File: src/rtl/cpu_pkg.sv
`default_nettype none
// ---------------------------------------------------------------------------
// cpu_pkg : shared types and constants for the memory arbiter slice
// Revision : 1.0
// ---------------------------------------------------------------------------
package cpu_pkg;

    localparam int WORD_W = 32;

    // Which requester owns the read data returning in the following cycle.
    typedef enum logic [1:0] {
        IDLE   = 2'd0,
        PEND_I = 2'd1,
        PEND_D = 2'd2
    } owner_e;

endpackage
`default_nettype wire

File: src/rtl/mem_arbiter_if.sv
`default_nettype none
// ---------------------------------------------------------------------------
// mem_arbiter_if : instruction, data and memory buses of the arbiter
// Revision : 1.0
// ---------------------------------------------------------------------------
interface mem_arbiter_if #(
    parameter int ADDR_W = 8
);
    import cpu_pkg::*;

    logic              i_req;
    logic [WORD_W-1:0] i_addr;
    logic              i_gnt;
    logic              i_rvalid;
    logic [WORD_W-1:0] i_rdata;

    logic              d_req;
    logic              d_we;
    logic [WORD_W-1:0] d_addr;
    logic [WORD_W-1:0] d_wdata;
    logic              d_gnt;
    logic              d_rvalid;
    logic [WORD_W-1:0] d_rdata;

    logic              m_read;
    logic              m_write;
    logic [ADDR_W-1:0] m_addr;
    logic [WORD_W-1:0] m_wdata;
    logic [WORD_W-1:0] m_rdata;

    // Arbiter side
    modport slave (
        input  i_req, i_addr, d_req, d_we, d_addr, d_wdata, m_rdata,
        output i_gnt, i_rvalid, i_rdata, d_gnt, d_rvalid, d_rdata,
               m_read, m_write, m_addr, m_wdata
    );

    // Requesters plus memory side
    modport master (
        output i_req, i_addr, d_req, d_we, d_addr, d_wdata, m_rdata,
        input  i_gnt, i_rvalid, i_rdata, d_gnt, d_rvalid, d_rdata,
               m_read, m_write, m_addr, m_wdata
    );

endinterface
`default_nettype wire

File: src/rtl/arb_pick.sv
`default_nettype none
// ---------------------------------------------------------------------------
// arb_pick : combinational grant selection between instruction and data
//            MEM_ARB_RR_EN selects round-robin instead of fixed priority.
// Revision : 1.0
// ---------------------------------------------------------------------------
module arb_pick (
    input  wire  i_req,
    input  wire  d_req,
`ifdef MEM_ARB_RR_EN
    input  wire  last_i,
`else
    input  wire  starve_hit,
`endif
    output logic pick_i,
    output logic pick_d
);

`ifdef MEM_ARB_RR_EN
    // Under contention the requester that did not win last time goes next.
    assign pick_i = i_req & (~d_req | ~last_i);
`else
    // Data wins by default; a starved fetch overrides it for one cycle.
    assign pick_i = i_req & (~d_req | starve_hit);
`endif
    assign pick_d = d_req & ~pick_i;

endmodule
`default_nettype wire

File: src/rtl/mem_arbiter.sv
`default_nettype none
// ---------------------------------------------------------------------------
// mem_arbiter : shares one single-port memory between fetch and load/store.
//               Define MEM_ARB_RR_EN for round-robin arbitration.
// Revision : 1.0
// ---------------------------------------------------------------------------
module mem_arbiter
    import cpu_pkg::*;
#(
    parameter int ADDR_W     = 8,
    parameter int STARVE_MAX = 4
) (
    input wire           clk,
    input wire           rst_n,
    mem_arbiter_if.slave bus
);

    owner_e state_q, state_d;
    logic   pick_i, pick_d;
    logic   gnt_i, gnt_d;

`ifdef MEM_ARB_RR_EN
    logic last_i_q, last_i_d;
    logic unused_starve_max;
    assign unused_starve_max = (STARVE_MAX != 0);
`else
    localparam int              CNT_W        = $clog2(STARVE_MAX + 1);
    localparam logic [CNT_W-1:0] C_STARVE_MAX = CNT_W'(STARVE_MAX);
    logic [CNT_W-1:0] cnt_q, cnt_d;
    logic             starve_hit;
    assign starve_hit = (cnt_q == C_STARVE_MAX);
`endif

    arb_pick u_pick (
        .i_req      (bus.i_req),
        .d_req      (bus.d_req),
`ifdef MEM_ARB_RR_EN
        .last_i     (last_i_q),
`else
        .starve_hit (starve_hit),
`endif
        .pick_i     (pick_i),
        .pick_d     (pick_d)
    );

    // Grants are combinational, so reset must mask them directly.
    assign gnt_i = pick_i & rst_n;
    assign gnt_d = pick_d & rst_n;

    always_comb begin
        state_d = IDLE;
        if (gnt_i) begin
            state_d = PEND_I;
        end else if (gnt_d && !bus.d_we) begin
            state_d = PEND_D;
        end
`ifdef MEM_ARB_RR_EN
        last_i_d = last_i_q;
        if (gnt_i) begin
            last_i_d = 1'b1;
        end else if (gnt_d) begin
            last_i_d = 1'b0;
        end
`else
        cnt_d = '0;
        if (bus.i_req && !gnt_i) begin
            cnt_d = starve_hit ? cnt_q : cnt_q + 1'b1;
        end
`endif
    end

    always_ff @(posedge clk or negedge rst_n) begin
        if (!rst_n) begin
            state_q  <= IDLE;
`ifdef MEM_ARB_RR_EN
            // Pretend fetch won last so the first contended cycle goes to data.
            last_i_q <= 1'b1;
`else
            cnt_q    <= '0;
`endif
        end else begin
            state_q  <= state_d;
`ifdef MEM_ARB_RR_EN
            last_i_q <= last_i_d;
`else
            cnt_q    <= cnt_d;
`endif
        end
    end

    assign bus.i_gnt    = gnt_i;
    assign bus.d_gnt    = gnt_d;
    assign bus.m_read   = gnt_i | (gnt_d & ~bus.d_we);
    assign bus.m_write  = gnt_d & bus.d_we;
    assign bus.m_addr   = gnt_d ? bus.d_addr[ADDR_W+1:2] : bus.i_addr[ADDR_W+1:2];
    assign bus.m_wdata  = bus.d_wdata;
    assign bus.i_rvalid = (state_q == PEND_I);
    assign bus.d_rvalid = (state_q == PEND_D);
    assign bus.i_rdata  = bus.m_rdata;
    assign bus.d_rdata  = bus.m_rdata;

    logic unused_addr_bits;
    assign unused_addr_bits = ^{bus.i_addr[WORD_W-1:ADDR_W+2], bus.i_addr[1:0],
                                bus.d_addr[WORD_W-1:ADDR_W+2], bus.d_addr[1:0]};

endmodule
`default_nettype wire

File: src/flat_wrapper.sv
// flat-port wrapper written by rule: the top's interface ports become plain ports
module mem_arbiter_flat import cpu_pkg::*;
#(
    parameter int ADDR_W     = 8,
    parameter int STARVE_MAX = 4
)
  (clk, rst_n, bus_i_req, bus_i_addr, bus_d_req, bus_d_we, bus_d_addr, bus_d_wdata, bus_m_rdata, bus_i_gnt, bus_i_rvalid, bus_i_rdata, bus_d_gnt, bus_d_rvalid, bus_d_rdata, bus_m_read, bus_m_write, bus_m_addr, bus_m_wdata);
  mem_arbiter_if #(.ADDR_W(ADDR_W)) bus_i ();
  input wire clk;
  input wire rst_n;
  input wire logic [$bits(bus_i.i_req)-1:0] bus_i_req;
  input wire logic [$bits(bus_i.i_addr)-1:0] bus_i_addr;
  input wire logic [$bits(bus_i.d_req)-1:0] bus_d_req;
  input wire logic [$bits(bus_i.d_we)-1:0] bus_d_we;
  input wire logic [$bits(bus_i.d_addr)-1:0] bus_d_addr;
  input wire logic [$bits(bus_i.d_wdata)-1:0] bus_d_wdata;
  input wire logic [$bits(bus_i.m_rdata)-1:0] bus_m_rdata;
  output wire logic [$bits(bus_i.i_gnt)-1:0] bus_i_gnt;
  output wire logic [$bits(bus_i.i_rvalid)-1:0] bus_i_rvalid;
  output wire logic [$bits(bus_i.i_rdata)-1:0] bus_i_rdata;
  output wire logic [$bits(bus_i.d_gnt)-1:0] bus_d_gnt;
  output wire logic [$bits(bus_i.d_rvalid)-1:0] bus_d_rvalid;
  output wire logic [$bits(bus_i.d_rdata)-1:0] bus_d_rdata;
  output wire logic [$bits(bus_i.m_read)-1:0] bus_m_read;
  output wire logic [$bits(bus_i.m_write)-1:0] bus_m_write;
  output wire logic [$bits(bus_i.m_addr)-1:0] bus_m_addr;
  output wire logic [$bits(bus_i.m_wdata)-1:0] bus_m_wdata;
  assign bus_i.i_req = bus_i_req;
  assign bus_i.i_addr = bus_i_addr;
  assign bus_i.d_req = bus_d_req;
  assign bus_i.d_we = bus_d_we;
  assign bus_i.d_addr = bus_d_addr;
  assign bus_i.d_wdata = bus_d_wdata;
  assign bus_i.m_rdata = bus_m_rdata;
  assign bus_i_gnt = bus_i.i_gnt;
  assign bus_i_rvalid = bus_i.i_rvalid;
  assign bus_i_rdata = bus_i.i_rdata;
  assign bus_d_gnt = bus_i.d_gnt;
  assign bus_d_rvalid = bus_i.d_rvalid;
  assign bus_d_rdata = bus_i.d_rdata;
  assign bus_m_read = bus_i.m_read;
  assign bus_m_write = bus_i.m_write;
  assign bus_m_addr = bus_i.m_addr;
  assign bus_m_wdata = bus_i.m_wdata;
  mem_arbiter #(.ADDR_W(ADDR_W), .STARVE_MAX(STARVE_MAX)) u_core (.clk(clk), .rst_n(rst_n), .bus(bus_i));
endmodule
File: config.mk
export PLATFORM = asap7
export DESIGN_NAME = mem_arbiter_flat
export DESIGN_NICKNAME = d
export VERILOG_FILES = /design/src/rtl/cpu_pkg.sv /design/src/rtl/mem_arbiter_if.sv /design/src/rtl/arb_pick.sv /design/src/rtl/mem_arbiter.sv /design/src/flat_wrapper.sv
export SDC_FILE = /design/constraint.sdc
export NUM_CORES = 1
export LEC_CHECK = 0
export ABC_AREA = 1
export BUFFER_PORTS_ARGS = -buffer_cell BUFx2_ASAP7_75t_R
export CAP_MARGIN = 20
export CELL_PAD_IN_SITES_DETAIL_PLACEMENT = 1
export CELL_PAD_IN_SITES_GLOBAL_PLACEMENT = 1
export CORE_MARGIN = 1
export CORE_UTILIZATION = 17
export CORNER = TC
export CTS_BUF_LIST = BUFx8_ASAP7_75t_R
export CTS_CLUSTER_SIZE = 12
export DETAILED_ROUTE_END_ITERATION = 16
export PLACE_DENSITY_LB_ADDON = 0.1
export SLEW_MARGIN = 20
export SYNTH_ARGS = -nofsm -noshare
export SYNTH_HDL_FRONTEND = slang
export SYNTH_SLANG_ARGS = --single-unit
File: constraint.sdc
# times in ps, capacitances in fF
create_clock -name clk -period 415 [get_ports clk]
set_clock_uncertainty 15 [all_clocks]
set_input_delay 20.75 -clock clk [delete_from_list [all_inputs] [get_ports clk]]
set_output_delay 20.75 -clock clk [all_outputs]
set_load 2 [all_outputs]
; ---- After elaboration in Yosys (flattened, before gate mapping)
; Index checks and enable logic that the tools add are counted.
[totals]
ff_bits = 5
inputBits = 133
output_inout_bits = 110
elab_cells = 27
[op_classes]
n_addsub = 1
eq_ne = 4
muxes = 5
n_bitwise = 11
n_reduce_logical = 4
[op_table]
columns = operator, n
row1 = two-way mux 8 bit, 1
row2 = bitwise AND 1 bit, 6
row3 = two-way mux 3 bit, 2
row4 = two-way mux 2 bit, 2
row5 = adder 3 x 1 -> 3 bit (second input constant), 1
row6 = == test 3 bit (second input constant), 1
row7 = NOT 1 bit, 3
row8 = == test 2 x 1 -> 1 bit (second input constant), 1
row9 = == test 2 bit (second input constant), 1
row10 = logical AND 1 bit, 2
row11 = zero test 1 bit, 2
row12 = != test 2 bit (second input constant), 1
row13 = bitwise OR 1 bit, 2

; ---- Logic depth before layout (Yosys ltp)
; Gate-level depths: netlist of the first run.
[depth]
word_depth = 9
ltp_mapped = 7

; ---- Modules after synthesis
; A second synthesis of the first run with hierarchy kept.
[hier_totals]
hier_cells = 165
hier_area_um2 = 14.799
[by_module_without_submodules]
columns = module, n_inst, cells_per_inst, area_per_inst_um2, seq_area_each_um2
row1 = mem_arbiter, 1, 160, 14.390, 1.895
row2 = arb_pick, 1, 5, 0.408, 0.000

; ---- Least setup slack after synthesis of the first run
; Ideal clock, no wire load.
[synth_timing]
kind = register -> output
start = reg u_core.cnt_q[1]
end = out bus_m_addr[0]
arrival_time_ps = 198.3
setup_slack_ps = 180.9
path_stages_with_launch = 7
path_cell_list = DFFASRHQNx1 -> NAND2x2 -> OAI21x1 -> AOI21x1 -> BUFx12f -> NAND2x2 -> NAND2x2
[synth_via]
elab_chain_len = 7
[synth_rtl]
columns = element, line
row1 = "start, declared", mem_arbiter.sv:29  ; logic [CNT_W-1:0] cnt_q, cnt_d;
row2 = "start signal, assigned", mem_arbiter.sv:86  ; cnt_q <= cnt_d;
row3 = == test 3 bit, mem_arbiter.sv:31  ; assign starve_hit = (cnt_q == C_STARVE_MAX);
row4 = bitwise OR 1 bit, arb_pick.sv:24  ; assign pick_i = i_req & (~d_req | starve_hit);
row5 = bitwise AND 1 bit, arb_pick.sv:24
row6 = NOT 1 bit, arb_pick.sv:26  ; assign pick_d = d_req & ~pick_i;
row7 = bitwise AND 1 bit, arb_pick.sv:26
row8 = bitwise AND 1 bit, mem_arbiter.sv:48  ; assign gnt_d = pick_d & rst_n;
row9 = net bus_d_gnt, flat_wrapper.sv:21  ; output wire logic [$bits(bus_i.d_gnt)-1:0] bus_d_gnt;
row10 = two-way mux 8 bit, mem_arbiter.sv:95  ; assign bus.m_addr = gnt_d ? bus.d_addr[ADDR_W+1:2] : bus.i_addr[ADDR_W+1:2];
row11 = "end, declared", flat_wrapper.sv:26  ; output wire logic [$bits(bus_i.m_addr)-1:0] bus_m_addr;
; The timed path passes the listed nets, and every way through them passes these cells.

; ---- Worst setup path in the final report of the first run
[layout_timing]
start = reg u_core.cnt_q[0]
end = out bus_m_addr[7]
[layout_via]
elab_chain_len = 7
[layout_rtl]
columns = element, line
row1 = == test 3 bit, mem_arbiter.sv:31
row2 = bitwise OR 1 bit, arb_pick.sv:24
row3 = bitwise AND 1 bit, arb_pick.sv:24
row4 = NOT 1 bit, arb_pick.sv:26
row5 = bitwise AND 1 bit, arb_pick.sv:26
row6 = bitwise AND 1 bit, mem_arbiter.sv:48
row7 = two-way mux 8 bit, mem_arbiter.sv:95
; No other way between the ends.

==> implementation parameters, run 1 <==
Parameter                              Value

Pwr
  Maximum VDD drop    1620 uV
  Share of total power in combinational logic    34.5%
  Sequential power share    17.3%
  Fraction of power spent switching nets    32.8%
  Power share of the clock group    48.2%
  Pwr/cell area    4940 nW/um^2
  Sw power    21.8 uW
  Cell-internal power    44.7 uW
  Static leakage    0.00901 uW

Place
  Final HPWL from detailed placement    251 um
  Number of placed instances, taps included    161
  Instance area at placement    12.6 um^2
  Routability congestion estimate    0.500
  Port Buffer Count    34

Route
  Vias after detailed routing    827
  Pre-antenna DRT Iters    2
  DRC errors left    0
  Drt initial violations    9
  Drt total wl    308 um
  Detail Route M3 WL    90 um
  M4 WL post-DR    47 um
  Number of antenna-violating nets in the routed design    0
  Routed length per placed instance    1.82 um
  Via density    4.89
  Sum of routed wire segments on M2    109 um

Setup path
  Endpoint class of the critical path    output port
  Required @ worst endpoint    379 ps
  Arrival time of data at the critical path endpoint    315 ps
  Bufs and invs on worst path    2
  Critical Setup Path Class    reg2out
  Cell repeated most along the worst path    NAND2x2_ASAP7_75t_R
  Startpoint Class    flop
  Maximum single-stage delay on the critical path    84 ps
  Cell family contributing the most delay on the critical path    flip-flops
  Slowest stage cell on the critical path    DFFASRHQNx1_ASAP7_75t_R
  Cell Chain, Critical Path    NAND2x2 > OAI21x1 > AOI21x1 > BUFx3 > NAND2x2 > NAND2x2 > BUFx2
  Maximum fanout count along the critical path    7

STA
  Transition time at the pin with the least slew margin    108 ps
  Setup-failing EPs final    0
  Setup repair after global routing missed its margin    false
  Worst rel slew slack    66.1%
  FMAX    2850 MHz
  Final clock period utilization by the worst path    84.5%
  Setup TNS    0 ps
  Final-report max-slew violation count    0
  Hold Violations, Final    0
  Post-layout min period    351 ps

Yosys
  Mean Syn Cell Area    0.101 um^2
  Number of synthesized register bits    5
  Seq/Total Area, Yosys    12.3%
  Number of unique standard cell types used by synthesis    17
  Post-Syn Instances    153
  Ys Warns    1
  Netlist Area Pre-Place    15.4 um^2

Layout
  Design Area, Final    13.4 um^2
  Final cell count without fillers    169
  Diode insertion count for antenna repair    0
  Fraction of layout cells with a size suffix above 1    63.4%
  Area added between synthesis and finish    -12.8%
  Most common cell after layout, fill and taps aside    BUFx2_ASAP7_75t_R
  Most frequent cells in the layout    BUFx2_ASAP7_75t_R, NAND2x2_ASAP7_75t_R, OAI21x1_ASAP7_75t_R, INVx1_ASAP7_75t_R
  # nets final    235
  Fill cell count    409

Clock tree
  Number of CTS-inserted buffers    3
  Clock Sink Count    5
  Maximum count of clock buffers along a single path    2
  Number of gates resized after cts    0
  Number of H-tree levels    1
  Clock tree from TritonCTS    built
  Root Driver    BUFx8_ASAP7_75t_R
  Clock insertion delay at the later pin of the skew report    41 ps
  Clock Pin Slew Worst Setup and Hold Paths    10 ps

Hold path
  Hold Crit Class    in2reg

Floorplan
  Floorplan row count    34
  Die ar.    133 um^2
  Area of the placeable core    86.8 um^2
  DIE WIDTH    11.5 um
  Number of I/O pins    243
  Floorplan die height    11.5 um
  Initial Utilization    17.8%

GRT
  Overall Global Routing Usage    2.75%
  Largest net degree at the start of global routing    10
  Number of global-route vias before repair    845
  Wire length of the first global-routing pass    452 um
  Final global-route overflow total    0

Flow run
  Number of max-cap violations    0

Run status
  Run status    finished, final reports clean
layout make-up:
| cell class | count | area (um^2) | share of cell area, % |
|---|---|---|---|
| clock buffer | 3 | 0.525 | 3.90 |
| clock inverter | 1 | 0.0437 | 0.325 |
| inverter | 5 | 0.219 | 1.63 |
| multi-input combinational | 43 | 5.70 | 42.4 |
| sequential | 5 | 1.90 | 14.1 |
| tap | 68 | 1.98 | 14.8 |
| tie | 5 | 0.219 | 1.63 |
| timing repair buffer | 39 | 2.86 | 21.3 |
through the flow:
step	hold slack (ps)	utilization, %	setup slack (ps)	total power (uW)
floorplan	-15.4	-	181	49.9
global placement	11.1	14.5	104	34.3
detailed placement	11.3	14.5	104	34.3
CTS	2.39	15.5	59.1	67.5
global route	6.52	15.5	50.2	69.0
finish	2.23	15.5	64.4	66.5
Yosys cell counts, drive strengths merged:
| cell type | n | share of area [%] |
|---|---|---|
| XNOR2 | 1 | 1.0 |
| NAND2 | 20 | 18 |
| NOR2 | 3 | 1.7 |
| TIEHI | 1 | 0.28 |
| AND2 | 2 | 1.5 |
| INV | 5 | 1.4 |
| DFFASRHQN | 5 | 12 |
| XOR2 | 1 | 1.0 |
| NAND3 | 1 | 1.0 |
| OAI21 | 10 | 7.6 |
| AOI21 | 2 | 1.5 |
| AOI211 | 3 | 3.4 |
| BUF | 99 | 49 |
power groups by stage:
stage,combinational (uW),sequential [uW],clock (uW)
after floorplan,38.9,11.0,0
after global placement,22.6,11.6,0
after detailed placement,22.6,11.7,0
after CTS,23.4,11.5,32.6
after global routing,24.2,11.6,33.1
final,22.9,11.5,32.0
metal layers:
metal  up-vias  global-route usage [%]  part of all wire [%]
M1         263                       -                     -
M4         129                    2.27                    15
M6           0                    1.23                   3.2
M3          50                    3.50                    29
M5          51                    2.01                    16
M2         334                    5.53                    35
M7           -                       0                     0
kinds of logic after synthesis:
family,count (synthesis),share of synthesized area [%]
DFF,5,12.3
and+or+nand+nor,26,22.4
AOI/OAI and AO/OA,15,12.5
other,1,0.284
buffers and inverters,104,50.4
xor gates and xnor gates,2,2.08
registers in the layout, indices dropped and copies added, names as in the netlist:
signal          count
u_core.cnt_q        3
u_core.state_q      2
worst reg2reg max path, delay by kind of cell, from the launching register on:
| kind | cells | stage delay (ps) |
|---|---|---|
| DFF | 1 | 84 |
| AOI/OAI and AO/OA | 1 | 57 |
| and+or+nand+nor | 2 | 51 |
| buffers and inverters | 1 | 19 |
timing repair:
item / in CTS / in global routing
endpoints found under the setup margin: 0 / 0
endpoints found under the hold margin: 6 / 0
hold buffers: 4 / 0
setup buffers: 0 / 0
path summary, 6_finish.rpt:
check,endpoint,slack [ps],cells past startpoint,start
hold reg to reg,u_core.cnt_q[2],75,2,u_core.cnt_q[2]
hold / removal,u_core.cnt_q[2],2,3,bus_i_req
min in group asynchronous,u_core.state_q[1],10,3,rst_n
setup / recovery,bus_m_addr[7],64,7,u_core.cnt_q[0]
setup reg to reg,u_core.state_q[0],169,4,u_core.cnt_q[0]
max in group asynchronous,u_core.state_q[0],357,3,rst_n
No activity file was read; power rests on OpenSTA's default activity.
==> run 2: changes to the inputs <==
- CORE_UTILIZATION: 17 -> 14
- clock period: 415 -> 320 ps (I/O delays scaled with it)
==> implementation parameters, run 2 (synthesis results as in run 1) <==
Parameter                              Value

Run status
  Run status    finished, final reports clean

Layout
  Largest reg by FF count    u_core.cnt_q
  # nets final    243 (+3.4%)
  Largest registers ranked by flip-flop count    u_core.cnt_q x3, u_core.state_q x2
  Area added between synthesis and finish    -6.05%
  Most common cell after layout, fill and taps aside    BUFx2_ASAP7_75t_R
  Util after Layout    13.5% (-2.0 points)
  Number of flip-flops in the largest register    3 (unchanged)
  Most frequent cells in the layout    BUFx2_ASAP7_75t_R, NAND2x2_ASAP7_75t_R, OAI21x1_ASAP7_75t_R, INVx1_ASAP7_75t_R, BUFx3_ASAP7_75t_R
  Diode insertion count for antenna repair    0 (unchanged)
  Fill cell count    487 (+19%)
  Fraction of layout cells with a size suffix above 1    66.1% (+2.7 points)

STA
  Final worst hold slack    1.38 ps (-0.850 ps)
  Worst rel slew slack    79.1% (+13 points)
  Setup repair after global routing missed its margin    false
  Final-report max-slew violation count    0 (unchanged)
  Setup-failing EPs final    0 (unchanged)
  Transition time at the pin with the least slew margin    66.8 ps (-41.5 ps)
  Post-layout min period    304 ps
  FMAX    3290 MHz
  Hold Violations, Final    0 (unchanged)
  Setup TNS    0 ps (unchanged)
  Final clock period utilization by the worst path    95.1%

Setup path
  Cell repeated most along the worst path    OAI21x1_ASAP7_75t_R
  Endpoint class of the critical path    output port
  Slack of the worst reg-to-reg path    79 ps (-89 ps)
  Critical Setup Path Class    reg2out
  Required @ worst endpoint    289 ps (-90 ps)
  Worst R2R Start    u_core.cnt_q[0]
  Cell family contributing the most delay on the critical path    buffers and inverters
  Startpoint Class    flop
  Cell Chain, Critical Path    NAND2x2 > OAI21x1 > AOI21x1 > BUFx3 > INVx1 > OAI21x1 > BUFx2
  Bufs and invs on worst path    3 (+1)
  Slowest stage cell on the critical path    DFFASRHQNx1_ASAP7_75t_R
  Reg2reg end    u_core.state_q[1]
  Maximum single-stage delay on the critical path    77 ps (-7 ps)
  Maximum fanout count along the critical path    6 (-1)
  Arrival time of data at the critical path endpoint    273 ps (-42 ps)
  FF-to-FF path depth    6 (+2)

Flow run
  Number of max-cap violations    0 (unchanged)

Route
  Drt total wl    306 um (-0.65%)
  Routed length per placed instance    1.65 um (-9.2%)
  Pre-antenna DRT Iters    2 (unchanged)
  DRC errors left    0 (unchanged)
  Drt initial violations    5 (-4)
  Number of antenna-violating nets in the routed design    0 (unchanged)
  Via density    4.58 (-6.3%)
  Vias after detailed routing    848 (+2.5%)

Hold path
  Hold worst-path end    u_core.cnt_q[1]
  Worst hold path stage count    3 (unchanged)
  Hold path startpoint    bus_d_req
  Hold Crit Class    in2reg

Floorplan
  Number of I/O pins    243 (unchanged)
  DIE WIDTH    12.5 um (+8.4%)
  Initial Utilization    14.4% (-3.4 points)
  Floorplan row count    38 (+12%)
  Floorplan die height    12.5 um (+8.4%)
  Area of the placeable core    107 um^2 (+23%)
  Die ar.    156 um^2 (+18%)

GRT
  Overall Global Routing Usage    2.33% (-0.42 points)
  Number of global-route vias before repair    846 (+0.12%)
  Wire length of the first global-routing pass    442 um (-2.2%)
  Final global-route overflow total    0 (unchanged)
  Largest net degree at the start of global routing    10 (unchanged)

Place
  Port Buffer Count    34 (unchanged)
  Routability congestion estimate    0.486 (-2.7%)
  Final HPWL from detailed placement    256 um (+2.0%)

Clock tree
  Clock Sink Count    5 (unchanged)
  Root Driver    BUFx8_ASAP7_75t_R
  Clock insertion delay at the later pin of the skew report    41 ps (about the same)
  Number of gates resized after cts    0 (unchanged)
  Clock tree from TritonCTS    built
  Maximum count of clock buffers along a single path    2 (unchanged)
  Number of CTS-inserted buffers    3 (unchanged)
  Clock Pin Slew Worst Setup and Hold Paths    9 ps (about the same)
  Number of H-tree levels    1 (unchanged)

Pwr
  Pwr/cell area    6130 nW/um^2 (+24%)
  Static leakage    0.0103 uW (+14%)
  Maximum VDD drop    1820 uV (+13%)
  Total power after layout    88.7 uW (+34%)
run 2: where the power goes:
group	total (uW)	switching [uW]	internal [uW]
Clock	40.8	8.75	32.1
Combinational	33.5	18.0	15.5
Sequential	14.4	1.30	13.1
Total	88.7	28.0	60.7
run 2: worst max path at each step:
stage	startpoint	endpoint	slack (ps)	depth (start not counted)
2_1_floorplan	u_core.cnt_q[2]	u_core.state_q[0]	88	5
3_3_place_gp	u_core.cnt_q[0]	bus_i_gnt	38	5
3_5_place_dp	u_core.cnt_q[0]	bus_i_gnt	40	5
4_1_cts	u_core.cnt_q[1]	bus_m_read	2	7
5_1_grt	u_core.cnt_q[0]	bus_m_read	1	7
6_report	u_core.cnt_q[0]	bus_m_read	16	7
run 2: area by class of cell:
class / count / area, um^2 / share of cell area (%)
multi-input cells: 43 / 5.70 / 39.4
repair buffers: 47 / 3.66 / 25.3
well taps: 76 / 2.22 / 15.3
flip-flops and latches: 5 / 1.90 / 13.1
clock buffers: 3 / 0.525 / 3.63
inverters: 5 / 0.219 / 1.51
tie cells: 5 / 0.219 / 1.51
clock inverters: 1 / 0.0437 / 0.302
run 2: repair_timing:
action | CTS | global route
endpoints found under the hold margin | 9 | 0
setup buffers | 4 | 2
pin swaps | 1 | 0
endpoints found under the setup margin | 2 | 1
hold buffers | 5 | 0
run 2: layer usage:
metal / wire (um) / vias up / global-route usage, %
M4: 53 / 137 / 2.07
M6: 7 / 0 / 0.788
M1: - / 279 / -
M2: 87 / 328 / 4.00
M3: 109 / 51 / 3.66
M7: 0 / - / 0
M5: 48 / 53 / 1.57
run 2: worst register-to-register path, stage delays in order, from the launching register on:
cell and delay (ps):
DFFASRHQNx1_ASAP7_75t_R 77, NAND2x2_ASAP7_75t_R 19, OAI21x1_ASAP7_75t_R 22, AOI21x1_ASAP7_75t_R 21, BUFx3_ASAP7_75t_R 36, INVx1_ASAP7_75t_R 21
NOR2x1_ASAP7_75t_R 13
run 2: stage by stage:
stage,std cells,setup slack [ps],instance area (um^2)
6_report,185,15.7,14.5
5_1_grt,185,1.18,14.5
2_1_floorplan,157,87.9,15.6
3_5_place_dp,170,39.8,12.9
4_1_cts,183,2.27,14.3
3_3_place_gp,170,37.7,12.9
==> run 3: changes to the inputs <==
- PLACE_DENSITY_LB_ADDON: 0.1 -> 0.08
==> implementation parameters, run 3 (synthesis results as in run 1) <==
Parameter                              Value

Run status
  Run status    finished, final reports clean

STA
  Worst path setup slack after routing    11.9 ps (-3.87 ps)
  Final-report max-slew violation count    0 (unchanged)
  Worst rel slew slack    80.3% (+1.2 points)
  Setup-failing EPs final    0 (unchanged)
  FMAX    3250 MHz (-1.3%)
  Final clock period utilization by the worst path    96.3% (+1.2 points)
  Hold Violations, Final    0 (unchanged)
  Post-layout min period    308 ps (+3.87 ps)
  Transition time at the pin with the least slew margin    63.1 ps (-3.74 ps)

Layout
  Sequential cell area in the final layout    1.90 um^2 (unchanged)
  Area occupied by multi-input gates    5.70 um^2 (unchanged)
  Area added between synthesis and finish    -7.00%
  Diode insertion count for antenna repair    0 (unchanged)
  Most common cell after layout, fill and taps aside    BUFx2_ASAP7_75t_R
  Fill cell count    481 (-1.2%)
  Largest registers ranked by flip-flop count    u_core.cnt_q x3, u_core.state_q x2
  Fraction of layout cells with a size suffix above 1    65.1% (-0.96 points)
  Number of flip-flops in the largest register    3 (unchanged)
  Largest reg by FF count    u_core.cnt_q
  # nets final    240 (-1.2%)
  Final cell count without fillers    182 (-1.6%)
  Most frequent cells in the layout    BUFx2_ASAP7_75t_R, NAND2x2_ASAP7_75t_R, OAI21x1_ASAP7_75t_R, INVx1_ASAP7_75t_R

Route
  Pre-antenna DRT Iters    2 (unchanged)
  Uppermost layer routed    M6
  Number of antenna-violating nets in the routed design    0 (unchanged)
  Drt initial violations    6 (+1)
  M4 WL post-DR    52 um (-1.9%)
  Detail Route M3 WL    100 um (-8.3%)
  DRC errors left    0 (unchanged)
  Drt total wl    301 um (-1.6%)
  Vias after detailed routing    844 (-0.47%)
  Via density    4.64 (+1.2%)
  Sum of routed wire segments on M2    82 um (-5.7%)
  Routed length per placed instance    1.65 um (about the same)

Hold path
  Hold Crit Class    in2reg
  Hold worst-path end    u_core.cnt_q[1]
  Hold path startpoint    bus_d_req
  Worst hold path stage count    3 (unchanged)

Clock tree
  Clock tree from TritonCTS    built
  Clock Sink Count    5 (unchanged)
  Number of H-tree levels    1 (unchanged)
  Clock insertion delay at the later pin of the skew report    41 ps (about the same)
  Root Driver    BUFx8_ASAP7_75t_R
  Number of CTS-inserted buffers    3 (unchanged)
  Number of gates resized after cts    0 (unchanged)
  Maximum count of clock buffers along a single path    2 (unchanged)
  Clock Pin Slew Worst Setup and Hold Paths    9 ps (about the same)

GRT
  Overall Global Routing Usage    2.26% (-0.078 points)
  Largest net degree at the start of global routing    12 (+2)
  Wire length of the first global-routing pass    432 um (-2.3%)
  Final global-route overflow total    0 (unchanged)
  Number of global-route vias before repair    877 (+3.7%)

Floorplan
  Initial Utilization    14.4% (unchanged)
  DIE WIDTH    12.5 um (unchanged)
  Number of I/O pins    243 (unchanged)
  Floorplan row count    38 (unchanged)
  Area of the placeable core    107 um^2 (unchanged)
  Die ar.    156 um^2 (unchanged)
  Floorplan die height    12.5 um (unchanged)

Flow run
  Number of max-cap violations    0 (unchanged)

Setup path
  Startpoint Class    flop
  Arrival time of data at the critical path endpoint    277 ps (+4 ps)
  Endpoint class of the critical path    output port
  Reg2reg end    u_core.state_q[1]
  Maximum fanout count along the critical path    11 (+5)
  Worst R2R Start    u_core.cnt_q[1]
  Required @ worst endpoint    289 ps (about the same)
  Critical Setup Path Class    reg2out
  Critical Path Source    u_core.cnt_q[1]
  Slack of the worst reg-to-reg path    76 ps (-4 ps)
  FF-to-FF path depth    6 (unchanged)

Pwr
  Maximum VDD drop    3510 uV (+93%)
  Static leakage    0.0101 uW (-1.6%)
  Pwr/cell area    6160 nW/um^2 (+0.47%)

Place
  Number of placed instances, taps included    169 (-0.59%)
  Port Buffer Count    34 (unchanged)
  Place WS    40.3 ps (+0.439 ps)
  Final HPWL from detailed placement    254 um (-0.63%)
  Routability congestion estimate    0.486 (about the same)
==> run 3: cell count changes in the layout (fill, tap and decap cells not counted) <==
cell,previous run,this run
BUFx3_ASAP7_75t_R,6,1
BUFx6f_ASAP7_75t_R,2,4
==> run 3: area by class of cell <==
cell class | count | area share [%]
Clock inverter | 1 | 0.305
Multi-Input combinational cell | 43 | 39.8
Tap cell | 76 | 15.5
Timing Repair Buffer | 44 | 24.5
Clock buffer | 3 | 3.66
Sequential cell | 5 | 13.2
Inverter | 5 | 1.53
Tie cell | 5 | 1.53
==> run 3: worst max path at each step <==
stage | endpoint | slack, ps | depth (start not counted)
after floorplan | u_core.state_q[0] | 88 | 5
after global placement | bus_i_gnt | 39 | 5
after detailed placement | bus_i_gnt | 40 | 5
after CTS | bus_m_read | 3 | 7
after global routing | bus_m_read | -0.2 | 7
final | bus_m_read | 12 | 7
==> run 3: critical path: stages, from the launching register on <==
cell and delay, ps:
DFFASRHQNx1_ASAP7_75t_R 78, NAND2x2_ASAP7_75t_R 23, OAI21x1_ASAP7_75t_R 22, AOI21x1_ASAP7_75t_R 19
BUFx6f_ASAP7_75t_R 33, INVx1_ASAP7_75t_R 21, OAI21x1_ASAP7_75t_R 15, BUFx2_ASAP7_75t_R 23
==> run 3: through the flow <==
step           util [%]  cell area (um^2)  hold WS, ps  power [uW]  setup TNS [ps]
6_report           13.4              14.3         1.83        88.3               0
5_1_grt            13.4              14.3         5.54        92.4          -0.221
4_1_cts            13.2              14.1         2.38        88.6               0
3_5_place_dp       12.0              12.9         6.35        44.6               0
3_3_place_gp       12.0              12.9         6.44        44.7               0
2_1_floorplan         -              15.6        -20.2        64.7               0
==> run 3: repair_timing <==
action	4_1_cts	5_1_grt
endpoints found under the hold margin	9	0
setup buffers	2	2
gates cloned	0	0
pin swaps	1	0
endpoints found under the setup margin	2	1
hold buffers	5	0
==> run 3: per-layer routing <==
metal / global-route usage, % / vias to the layer above
M6: 0.788 / 0
M4: 2.02 / 141
M2: 3.79 / 335
M1: - / 273
M5: 1.92 / 39
M3: 3.28 / 56
M7: 0 / -
==> run 3: power by group <==
part           internal [uW]  total (uW)  switching [uW]
combinational           15.1        33.1            18.0
clock                   32.1        41.0            8.93
sequential              13.1        14.1            1.05
total                   60.3        88.3            28.0
